<file path="src/rtl/usb_link_pkg.sv">
// rtl/usb_link_pkg.sv - shared FT245 link types, frame constants and timing defaults
package usb_link_pkg;

    typedef enum logic [2:0] {
        ST_IDLE    = 3'd0,
        ST_WAIT    = 3'd1,
        ST_SETUP   = 3'd2,
        ST_STROBE  = 3'd3,
        ST_HOLD    = 3'd4,
        ST_RECOVER = 3'd5
    } link_state_t;

    localparam logic [7:0] DEFAULT_HEADER_BYTE = 8'hA5;
    localparam int         FRAME_BYTES         = 4;

    // Bus timing defaults, shared with the read side of the link
    localparam int unsigned DEFAULT_SETUP_CYCLES   = 2;
    localparam int unsigned DEFAULT_STROBE_CYCLES  = 3;
    localparam int unsigned DEFAULT_HOLD_CYCLES    = 1;
    localparam int unsigned DEFAULT_RECOVER_CYCLES = 4;

    function automatic logic [7:0] frame_checksum(input logic [7:0] hdr,
                                                  input logic [7:0] b1,
                                                  input logic [7:0] b2);
        return hdr ^ b1 ^ b2;
    endfunction

endpackage

</file>
<file path="src/rtl/ft245_write_strobe.sv">
// rtl/ft245_write_strobe.sv - single-byte FT245 write sequencer with bus arbitration
module ft245_write_strobe
    import usb_link_pkg::*;
#(
    parameter int unsigned SETUP_CYCLES   = DEFAULT_SETUP_CYCLES,
    parameter int unsigned STROBE_CYCLES  = DEFAULT_STROBE_CYCLES,
    parameter int unsigned HOLD_CYCLES    = DEFAULT_HOLD_CYCLES,
    parameter int unsigned RECOVER_CYCLES = DEFAULT_RECOVER_CYCLES
) (
    input  logic       clk,
    input  logic       reset_n,
    input  logic       start,
    input  logic       more,
    input  logic [7:0] data,
    input  logic       rx_busy,
    input  logic       txe_sync,
    output logic       wr_n,
    output logic [7:0] data_out,
    output logic       data_oe,
    output logic       done,
    output logic [2:0] state_out
);

    localparam logic [3:0] SETUP_LIM   = 4'(SETUP_CYCLES);
    localparam logic [3:0] STROBE_LIM  = 4'(STROBE_CYCLES);
    localparam logic [3:0] HOLD_LIM    = 4'(HOLD_CYCLES);
    localparam logic [3:0] RECOVER_LIM = 4'(RECOVER_CYCLES);

    link_state_t state;
    link_state_t next_state;
    logic [3:0]  cnt;
    logic [3:0]  lim;
    logic        phase_done;

    always_ff @(posedge clk or negedge reset_n) begin
        if (!reset_n) begin
            state    <= ST_IDLE;
            cnt      <= 4'd0;
            data_out <= 8'h00;
        end else begin
            state <= next_state;
            if (state != next_state || state == ST_IDLE || state == ST_WAIT)
                cnt <= 4'd0;
            else
                cnt <= cnt + 4'd1;
            if (state == ST_WAIT && next_state == ST_SETUP)
                data_out <= data;
        end
    end

    always_comb begin
        next_state = state;
        done       = 1'b0;
        lim        = 4'd0;
        case (state)
            ST_SETUP:   lim = SETUP_LIM;
            ST_STROBE:  lim = STROBE_LIM;
            ST_HOLD:    lim = HOLD_LIM;
            ST_RECOVER: lim = RECOVER_LIM;
            default:    lim = 4'd0;
        endcase
        // A zero-length phase still occupies one cycle
        phase_done = ({1'b0, cnt} + 5'd1) >= {1'b0, lim};
        case (state)
            ST_IDLE:    if (start) next_state = ST_WAIT;
            ST_WAIT:    if (!txe_sync && !rx_busy) next_state = ST_SETUP;
            ST_SETUP:   if (phase_done) next_state = ST_STROBE;
            ST_STROBE:  if (phase_done) next_state = ST_HOLD;
            ST_HOLD:    if (phase_done) next_state = ST_RECOVER;
            ST_RECOVER: if (phase_done) begin
                done       = 1'b1;
                next_state = more ? ST_WAIT : ST_IDLE;
            end
            default:    next_state = ST_IDLE;
        endcase
    end

    assign wr_n      = (state != ST_STROBE);
    assign data_oe   = (state == ST_SETUP) || (state == ST_STROBE) ||
                       (state == ST_HOLD && HOLD_CYCLES != 0);
    assign state_out = state;

endmodule

</file>
<file path="src/rtl/usb_tx_controller.sv">
// rtl/usb_tx_controller.sv - packs panel switches into 4-byte status frames for the FT245 link
module usb_tx_controller
    import usb_link_pkg::*;
#(
    parameter int unsigned SETUP_CYCLES   = DEFAULT_SETUP_CYCLES,
    parameter int unsigned STROBE_CYCLES  = DEFAULT_STROBE_CYCLES,
    parameter int unsigned HOLD_CYCLES    = DEFAULT_HOLD_CYCLES,
    parameter int unsigned RECOVER_CYCLES = DEFAULT_RECOVER_CYCLES,
    parameter logic [7:0]  HEADER_BYTE    = DEFAULT_HEADER_BYTE
) (
    input  logic        clk,
    input  logic        reset_n,
    input  logic [15:0] panel_switches_raw,
    input  logic        report_req,
    input  logic        rx_busy,
    input  logic        txe_n_raw,
    output logic        wr_n,
    output logic [7:0]  data_out,
    output logic        data_oe,
    output logic        tx_busy,
    output logic [15:0] frames_sent,
    output logic [2:0]  state_out
);

    localparam logic [1:0] LAST_IDX = 2'(FRAME_BYTES - 1);

    logic        txe_s1, txe_sync;
    logic [15:0] sw_s1, sw_sync, sw_prev, frame_sw;
    logic        pending;
    logic [1:0]  byte_idx;
    logic [7:0]  cur_byte;
    logic        latch, done;

    assign latch = (state_out == ST_IDLE) && pending;

    always_ff @(posedge clk or negedge reset_n) begin
        if (!reset_n) begin
            txe_s1      <= 1'b1;
            txe_sync    <= 1'b1;
            sw_s1       <= 16'h0000;
            sw_sync     <= 16'h0000;
            sw_prev     <= 16'h0000;
            frame_sw    <= 16'h0000;
            pending     <= 1'b0;
            byte_idx    <= 2'd0;
            tx_busy     <= 1'b0;
            frames_sent <= 16'h0000;
        end else begin
            txe_s1   <= txe_n_raw;
            txe_sync <= txe_s1;
            sw_s1    <= panel_switches_raw;
            sw_sync  <= sw_s1;
            // A request arriving in the latch cycle still earns one more frame
            if (latch)
                pending <= report_req;
            else
                pending <= pending | report_req | (sw_sync != sw_prev);
            if (latch) begin
                frame_sw <= sw_sync;
                sw_prev  <= sw_sync;
                byte_idx <= 2'd0;
                tx_busy  <= 1'b1;
            end else if (done) begin
                byte_idx <= byte_idx + 2'd1;
                if (byte_idx == LAST_IDX) begin
                    tx_busy     <= 1'b0;
                    frames_sent <= frames_sent + 16'd1;
                end
            end
        end
    end

    always_comb begin
        cur_byte = HEADER_BYTE;
        case (byte_idx)
            2'd0: cur_byte = HEADER_BYTE;
            2'd1: cur_byte = frame_sw[7:0];
            2'd2: cur_byte = frame_sw[15:8];
            2'd3: cur_byte = frame_checksum(HEADER_BYTE, frame_sw[7:0], frame_sw[15:8]);
            default: cur_byte = HEADER_BYTE;
        endcase
    end

    ft245_write_strobe #(
        .SETUP_CYCLES  (SETUP_CYCLES),
        .STROBE_CYCLES (STROBE_CYCLES),
        .HOLD_CYCLES   (HOLD_CYCLES),
        .RECOVER_CYCLES(RECOVER_CYCLES)
    ) u_strobe (
        .clk      (clk),
        .reset_n  (reset_n),
        .start    (latch),
        .more     (byte_idx != LAST_IDX),
        .data     (cur_byte),
        .rx_busy  (rx_busy),
        .txe_sync (txe_sync),
        .wr_n     (wr_n),
        .data_out (data_out),
        .data_oe  (data_oe),
        .done     (done),
        .state_out(state_out)
    );

endmodule

</file>
<file path="config.mk">
export PLATFORM = asap7
export DESIGN_NAME = usb_tx_controller
export DESIGN_NICKNAME = d
export VERILOG_FILES = /design/src/rtl/usb_link_pkg.sv /design/src/rtl/ft245_write_strobe.sv /design/src/rtl/usb_tx_controller.sv
export SDC_FILE = /design/constraint.sdc
export NUM_CORES = 1
export LEC_CHECK = 0
export ABC_AREA = 1
export BUFFER_PORTS_ARGS = -buffer_cell BUFx3_ASAP7_75t_R
export CORE_MARGIN = 0.75
export CORE_UTILIZATION = 45
export CORNER = BC
export CTS_CLUSTER_DIAMETER = 10
export DETAILED_ROUTE_END_ITERATION = 6
export HOLD_SLACK_MARGIN = 8.0
export PLACE_DENSITY = 0.72
export SLEW_MARGIN = 10
export SYNTH_ARGS = -nofsm -noshare
export SYNTH_HDL_FRONTEND = slang
export SYNTH_SLANG_ARGS = --single-unit
</file>
<file path="constraint.sdc">
# times in ps, capacitances in fF
create_clock -name clk -period 170 [get_ports clk]
set_clock_uncertainty 5 [all_clocks]
set_input_delay 17 -clock clk [delete_from_list [all_inputs] [get_ports clk]]
set_output_delay 17 -clock clk [all_outputs]
set_load 3 [all_outputs]
</file>
==> flow_summary.toml, run 1 <==
[outcome]
status = "finished with violations"
violations = "negative setup slack"

[sta]
layout_min_cycle_time_ps = 191
rsz0062_at_grt = "true"
tightest_slew_ps = 117
finalMaxSlewViolations = 0
fin_crit_sh_pct = 112
worst_slack_ps = -20.9
max_slew_margin_pct = 63.5
setup_violations = 51
finalHoldViolations = 0
tns_ps = -577
max_freq_ghz = 5.24

[logic_synthesis]
ys.flop_type = "DFFASRHQNx1"
postSynthAreaPerCell_um2 = 0.165
syn_area_um2 = 57.7
yosysSeqAreaShare_pct = 54.5
ys_ff_latch = 83
yosysWarningCount = 1
async_reset_ff_share_pct = 100
ys_types = 35
synthesis.instances = 350

[power]
p_leak_nw = 48.2
power_density_nw_per_um2 = 32700
irDropWorstVdd_mv = 19.9

[grt]
grt_pass1_vias = 4020
grt_pass1_wl_um = 1800
grt_max_degree = 35
grt_use_total_pct = 8.50
grt_overflow = 0

[route]
drt-pass1-iter-count = 3
viasPerCell = 5.41
drc = 0
antenna_left = 0
vias = 3953
drt_iter0_drc = 68
routed_wl_um = 1070
post_drt_wl_per_cell_um = 1.47

[die]
core_um2 = 125
dieHeight_um = 12.8
die_w_um = 12.8
initial_core_util_pct = 46.2
rows = 41
io_pins = 51
die-area_um2 = 164

[placement]
dp_hpwl_um = 734
place.gp.congestion = 0.578
io_buffers = 50

[clock_tree]
cts_buffers = 9
cts_tree = "built"
path_clk_slew_ps = 19
htreeDepth = 3
clock_latency_ps = 47
root_buffer = "BUFx4"
cts.sinks = 83
clk_path_buf_depth = 2

[worst_setup_path]
cp-start-kind = "flip-flop"
cp_max_fo = 4
path_class = "flip-flop to primary output"
critPathCaptureType = "primary output"
worstPathArrival_ps = 169
required_ps = 148

[layout]
drive_gt1_share_pct = 50.5
syn2layout_area_growth_pct = 47.1
multi_input_area_um2 = 23.4
register_area_um2 = 31.5
fin_util_pct = 68.0
diodes = 0
final_net_count = 665
fill_cells = 598

[job]
cap_viol_max_count = 0

[worst_hold_path]
worstHoldPathType = "input pin to flip-flop"
-- per-stage QoR --
stage                     hold slack (ps)  total power, mW  instance area [um^2]  instances  setup slack (ps)
final                                8.60             2.78                  84.9        731             -20.9
after global routing                 8.02             2.86                  84.9        731             -27.4
after CTS                            8.04             2.69                  83.0        718             -20.1
after detailed placement             12.2             2.00                  72.1        602             -14.9
after global placement               12.2             1.98                  72.1        602             -12.4
after floorplan                     -13.8             1.70                  61.7        432             -16.7
-- power by group --
group,leakage (nW),internal (mW),switching [mW],total [mW]
logic,37.1,0.738,0.600,1.34
clock network,1.62,0.273,0.255,0.527
registers,9.49,0.776,0.135,0.912
total,48.2,1.79,0.990,2.78
-- state kept, by name (all words and copies together) (netlist names), 2 cells and up --
| register | flops |
|---|---|
| frame_sw | 16 |
| frames_sent | 16 |
| sw_s1 | 16 |
| sw_sync | 16 |
| u_strobe.data_out | 8 |
| u_strobe.state_out | 3 |
| byte_idx | 2 |
| u_strobe.cnt | 2 |
-- path summary, 6_finish.rpt --
path / start / endpoint / slack (ps) / cells after the start
setup reg to reg: u_strobe.state_out[0] / frames_sent[1] / -19 / 6
max in group asynchronous: reset_n / txe_sync / 73 / 5
hold reg to reg: sw_s1[15] / sw_sync[15] / 25 / 1
min in group asynchronous: reset_n / frames_sent[12] / 9 / 5
setup / recovery: u_strobe.state_out[1] / data_oe / -21 / 5
hold / removal: report_req / pending / 9 / 6
-- synthesized netlist by cell type (4+ instances only) --
cell	instances	area (um^2)
NAND2x2	6	0.875
XNOR2x2	17	2.73
AO21x1	16	1.40
OAI21x1	4	0.467
NOR2x2	5	0.729
AOI21x1	27	3.15
AND2x2	21	1.84
AND3x1	7	0.612
XOR2x2	12	1.92
NAND2x1	19	1.66
NOR3x1	5	0.802
NOR2x1	31	2.71
OA21x2	4	0.408
BUFx2	5	0.365
INVx1	55	2.41
INVx2	5	0.292
DFFASRHQNx1	83	31.5
-- critical path, cell delays in order, from the launching register on --
cell	delay [ps]
DFFASRHQNx1	52
INVx4	13
BUFx6f	15
NOR3x2	10
AO21x1	17
BUFx3	15
-- what timing repair did --
item                                   CTS  global route
hold buffers                            87             4
pin swaps                               12            11
resized for setup                       36            19
endpoints found under the hold margin   53             4
setup endpoints to repair               36            55
gates cloned                             2             2
setup buffers                           11             7
-- layer usage --
metal  routed length [um]  GRT usage, %  part of all wire [%]  up-vias
M7                      0             0                     0        -
M5                     23          2.19                   2.1        0
M6                      0             0                     0        0
M4                     68          2.00                   6.3       38
M1                      -             -                     -     1563
M3                    591          19.0                    55      155
M2                    391          18.0                    36     2197
-- cell usage in the layout (no fill, tap or decap), types with 9 or more instances in the layout --
| cell | synthesis | routed |
|---|---|---|
| BUFx2 | 5 | 93 |
| BUFx3 | 2 | 86 |
| DFFASRHQNx1 | 83 | 83 |
| TIEHIx1 | 1 | 83 |
| INVx1 | 55 | 52 |
| BUFx6f | 0 | 31 |
| AOI21x1 | 27 | 27 |
| NOR2x1 | 31 | 20 |
| AND2x2 | 21 | 20 |
| XNOR2x2 | 17 | 17 |
| NOR2x2 | 5 | 16 |
| AO21x1 | 16 | 16 |
| NAND2x1 | 19 | 15 |
| XOR2x2 | 12 | 12 |
| NAND2x2 | 6 | 10 |
| BUFx4 | 0 | 9 |
-- layout make-up --
type                    instances  area share, %
inverters                      63           3.59
well taps                      82           2.82
repair buffers                211           22.4
clock inverters                 2          0.206
multi-input cells             193           27.6
clock buffers                  14           2.13
tie cells                      83           4.28
flip-flops and latches         83           37.1
-- cell families (layout without fill, tap and decap cells) --
| family | count (synthesis) | after routing | synth area share [%] |
|---|---|---|---|
| AOI/OAI and AO/OA | 53 | 53 | 9.85 |
| xor gates and xnor gates | 32 | 32 | 8.97 |
| buffers and inverters | 73 | 290 | 6.90 |
| DFF | 83 | 83 | 54.5 |
| other | 1 | 83 | 0.0758 |
| and+or+nand+nor | 108 | 108 | 19.7 |
No activity file was read; power rests on OpenSTA's default activity.
==> run 2: changes to the inputs <==
PLACE_DENSITY = 0.65   (was 0.72)
==> run 2 against run 1 <==
Sequential cell count stayed put. The flow still finishes with violations (negative setup slack). Largest cell class unchanged. Critical path depth grew 5. Non-clock buffer count down 3. Setup slack worse by 2.4 ps. Cell area fell by 1.9%. Fmax shrank 1.2%. Sequential power about the same. Die area is the same. Via count decreased by 2.2%. Worst hold slack improved by 1.4 ps.
==> flow_summary.toml, run 2 (same netlist as run 1, synthesis figures left out) <==
[route]
post_drt_wl_per_cell_um = 1.42
drt_iter0_drc = 74
routed_wl_um = 1030
drc = 0
drt-pass1-iter-count = 4
antenna_left = 0
vias = 3867
viasPerCell = 5.33

[worst_hold_path]
min_delay_path_depth = 5
worstHoldPathType = "input pin to flip-flop"
hold_end = "sw_s1[4]"
hp-start = "panel_switches_raw[4]"

[power]
p_leak_nw = 46.5
power_density_nw_per_um2 = 31100
irDropWorstVdd_mv = 22.6

[clock_tree]
clk_path_buf_depth = 2
clock_latency_ps = 48
root_buffer = "BUFx4"
path_clk_slew_ps = 19
cts_tree = "built"
htreeDepth = 3
cts.sinks = 83
cts_buffers = 9

[sta]
rsz0062_at_grt = "true"
finalHoldViolations = 0
fin_crit_sh_pct = 114
tightest_slew_ps = 104
layout_min_cycle_time_ps = 193
finalMaxSlewViolations = 0
max_freq_ghz = 5.17
setup_violations = 48
worst_slack_ps = -23.3
max_slew_margin_pct = 67.6

[worst_setup_path]
rrSetupSlack_ps = -23
cp-start-kind = "flip-flop"
cp_slowest_cell = "DFFASRHQNx1"
critical_path_buf_inv_count = 4
rr_worst_depth = 10
crit_chain = "INVx4 -> BUFx6f -> NAND2x2 -> BUFx3 -> INVx2 -> XOR2x2 -> NOR2x1 -> AOI21x1 -> AOI21x1 -> NAND3x1"
cp_max_fo = 3
path_class = "flip-flop to flip-flop"
critPathCaptureType = "flip-flop"
worstPathArrival_ps = 224
required_ps = 201
cp_top_family = "flip-flops"
regToRegStartpoint = "u_strobe.state_out[1]"
r2r_end = "u_strobe.state_out[0]"
max_stage_delay_ps = 52
path_common_cell = "AOI21x1"

[die]
core_um2 = 125
die_w_um = 12.8
initial_core_util_pct = 46.2
rows = 41
io_pins = 51
die-area_um2 = 164
dieHeight_um = 12.8

[layout]
drive_gt1_share_pct = 49.1
diodes = 0
final_common_cell = "BUFx2"
final_net_count = 662
multi_input_area_um2 = 23.0
register_area_um2 = 31.5
postLayoutCellArea_um2 = 83.3
layout_common_cells = "BUFx2, BUFx3, DFFASRHQNx1, TIEHIx1, INVx1"
fill_cells = 664
syn2layout_area_growth_pct = 44.4

[grt]
grt_pass1_wl_um = 1740
grt_max_degree = 30
grt_pass1_vias = 3978
grt_use_total_pct = 8.24
grt_overflow = 0

[outcome]
status = "finished with violations"
violations = "negative setup slack"

[placement]
place_area_um2 = 72.0
io_buffers = 50
dp_worst_setup_slack_ps = -14.0
place.gp.congestion = 0.528
dp_hpwl_um = 711

[job]
cap_viol_max_count = 0
-- run 2: changes by cell type in the layout (fill, tap and decap cells not counted), moves of 2 or more --
cell	before	now
NOR2x1	20	28
NOR2x2	16	8
BUFx6f	31	26
BUFx2	93	97
BUFx12	2	0
-- run 2: metal layers --
metal  part of all wire, %  wire (um)  up-vias  track usage, %
M1                       -          -     1553               -
M2                      38        392     2144            17.8
M3                      53        553      138            17.8
M4                     6.3         65       32            2.32
M5                     2.1         22        0            2.27
M6                       0          0        0               0
M7                       0          0        -               0
-- run 2: worst max-delay path by stage --
stage,startpoint,endpoint,cells after the start
2_1_floorplan,u_strobe.state_out[1],frames_sent[11],6
3_3_place_gp,u_strobe.cnt[0],frames_sent[6],5
3_5_place_dp,u_strobe.cnt[0],frames_sent[9],5
4_1_cts,u_strobe.state_out[1],u_strobe.state_out[0],11
5_1_grt,u_strobe.state_out[1],wr_n,7
6_report,u_strobe.state_out[1],u_strobe.state_out[0],10
-- run 2: power breakdown --
group / total (mW) / internal [mW] / switching (mW) / leakage [nW]
clock: 0.413 / 0.175 / 0.239 / 1.04
combinational: 1.26 / 0.695 / 0.568 / 36.0
sequential: 0.910 / 0.777 / 0.134 / 9.49
total: 2.59 / 1.65 / 0.940 / 46.5
-- run 2: area by class of cell --
cell class	instances	area share, %
clock buffers	12	1.49
clock inverters	2	0.193
inverters	63	3.68
multi-input cells	193	27.6
flip-flops and latches	83	37.8
well taps	82	2.87
tie cells	83	4.36
repair buffers	208	22.0
-- run 2: per-stage QoR --
step	util (%)	TNS [ps]	hold slack, ps	instances	power [mW]
after global placement	57.6	-123	12.2	601	1.96
final	66.7	-545	10.0	726	2.59
after global routing	66.7	-801	8.91	726	2.68
after detailed placement	57.6	-173	12.2	601	1.97
after CTS	65.9	-407	8.07	719	2.52
after floorplan	-	-238	-13.8	432	1.70
-- run 2: tightest hold or removal path, stage by stage --
cell and delay, ps:
BUFx2 10, BUFx2 12, BUFx2 12, BUFx3 11, BUFx2 12
-- run 2: what timing repair did --
item                                   in CTS  in global routing
setup buffers                              11                  1
endpoints found under the hold margin      60                  3
resized for setup                          27                 16
hold buffers                               91                  3
pin swaps                                  15                  6
setup endpoints to repair                  34                 54
gates cloned                                2                  3
==> run 3: changes to the inputs <==
GPL_TIMING_DRIVEN = 0   (was not set)
==> run 3 against run 2 <==
The run still ends with negative setup slack unresolved. Worst hold slack worse by 3.7 ps. Non-clock buffer count is 32 lower. Sequential share of layout area is 1.5 points higher. Clock power is 15% higher. Via count is 2.8% lower. Cell count is 4.1% lower. Fmax is 0.43% lower. Combinational power is 14% lower. Wire length is 7.7% lower. Sequential power is 0.4% higher. Cell area is 3.9% lower. Highest routed layer unchanged.
==> flow_summary.toml, run 3 (same netlist as run 1, synthesis figures left out) <==
[outcome]
status = "finished with violations"
violations = "negative setup slack"

[layout]
diodes = 0
final_cells = 696
fill_cells = 633
drive_gt1_share_pct = 45.9
syn2layout_area_growth_pct = 38.7
layout_common_cells = "BUFx2, DFFASRHQNx1, TIEHIx1"
final_common_cell = "BUFx2"
final_net_count = 630

[sta]
setup_violations = 31
fin_crit_sh_pct = 114
rsz0062_at_grt = "true"
layout_min_cycle_time_ps = 194
max_freq_ghz = 5.15
tns_ps = -505
finalMaxSlewViolations = 0
max_slew_margin_pct = 37.0
tightest_slew_ps = 202
finalHoldViolations = 0
worst_slack_ps = -24.1

[clock_tree]
cts_buffers = 9
root_buffer = "BUFx4"
path_clk_slew_ps = 18
clk_path_buf_depth = 2
htreeDepth = 3
clock_latency_ps = 48
cts.sinks = 83
cts_tree = "built"

[route]
m4_length_um = 57
routed_wl_um = 954
viasPerCell = 5.40
wl_m3_um = 514
vias = 3760
drt-pass1-iter-count = 4
wl_m2_um = 353
drt_iter0_drc = 71
antenna_left = 0
drc = 0
post_drt_wl_per_cell_um = 1.37

[die]
io_pins = 51
rows = 41
die_w_um = 12.8
initial_core_util_pct = 46.2
dieHeight_um = 12.8
core_um2 = 125
die-area_um2 = 164

[placement]
io_buffers = 50
dp_hpwl_um = 622
dp_cells = 564
place.gp.congestion = 0.521

[worst_setup_path]
cp-start-kind = "flip-flop"
required_ps = 199
regToRegStartpoint = "u_strobe.state_out[2]"
crit_chain = "BUFx6f -> OR5x2 -> NOR2x2 -> BUFx6f -> BUFx12f -> NAND3x2 -> AOI21x1"
path_class = "flip-flop to flip-flop"
rr_worst_depth = 7
r2r_end = "frames_sent[10]"
critPathCaptureType = "flip-flop"
max_stage_delay_ps = 44
cp_slowest_cell = "DFFASRHQNx1"
path_common_cell = "BUFx6f"
worstPathArrival_ps = 223
cp_max_fo = 8
rrSetupSlack_ps = -24

[power]
irDropWorstVdd_mv = 18.8
finalPower_mw = 2.47
p_leak_nw = 42.7
power_density_nw_per_um2 = 30900

[grt]
grt_pass1_vias = 3934
grt_use_total_pct = 7.92
grt_pass1_wl_um = 1680
grt_max_degree = 84
grt_overflow = 0

[worst_hold_path]
worstHoldPathType = "input pin to async pin"

[job]
cap_viol_max_count = 0
[run 3: where the power goes]
group	switching, mW	leakage (nW)	internal, mW	total (mW)
Clock	0.252	1.36	0.224	0.476
Sequential	0.136	9.49	0.778	0.914
Combinational	0.517	31.8	0.565	1.08
[run 3: worst max-delay path by stage]
stage                          start         endpoint  slack, ps  depth (start not counted)
6_report       u_strobe.state_out[2]  frames_sent[10]        -24                          7
3_3_place_gp   u_strobe.state_out[1]  frames_sent[11]        -25                          6
4_1_cts        u_strobe.state_out[1]  frames_sent[13]        -26                          8
3_5_place_dp   u_strobe.state_out[1]  frames_sent[11]        -26                          6
2_1_floorplan  u_strobe.state_out[1]  frames_sent[11]        -17                          6
5_1_grt        u_strobe.state_out[2]   frames_sent[7]        -29                          7
[run 3: cell type report]
class / count / area (um^2) / share of cell area, %
inverter: 63 / 2.99 / 3.73
clock buffer: 13 / 1.52 / 1.89
tap: 82 / 2.39 / 2.99
buffer: 10 / 1.41 / 1.77
tie: 83 / 3.63 / 4.54
timing repair buffer: 166 / 13.5 / 16.9
multi-input combinational: 193 / 22.9 / 28.6
clock inverter: 3 / 0.248 / 0.310
sequential: 83 / 31.5 / 39.3
[run 3: through the flow]
stage	hold slack [ps]	cell area [um^2]	worst slack, ps	utilization [%]
2_1_floorplan	-13.8	61.7	-16.7	-
3_3_place_gp	12.2	68.5	-25.3	54.8
3_5_place_dp	12.2	68.5	-25.8	54.8
4_1_cts	10.1	79.5	-26.3	63.6
5_1_grt	10.6	80.0	-29.3	64.1
6_report	6.31	80.0	-24.1	64.1
[run 3: per-layer routing]
layer / track usage, % / up-vias / share of wire, %
M7: 0 / - / 0
M6: 0 / 0 / 0
M5: 2.93 / 0 / 3.0
M4: 2.10 / 40 / 6.0
M3: 17.4 / 135 / 54
M2: 16.2 / 2092 / 37
M1: - / 1493 / -
[run 3: what timing repair did]
| item | 4_1_cts | 5_1_grt |
|---|---|---|
| gates resized for setup | 8 | 7 |
| cloned | 1 | 0 |
| endpoints found under the setup margin | 35 | 45 |
| setup buffers | 20 | 4 |
| hold buffers | 91 | 0 |
| pin swaps | 7 | 11 |
| hold endpoints to repair | 90 | 0 |
[run 3: critical path: cells and delay by family (launching register included)]
family,cells,cell delay [ps]
buf+inv,3,50
simple gates,3,66
flops,1,44
compound gates,1,9
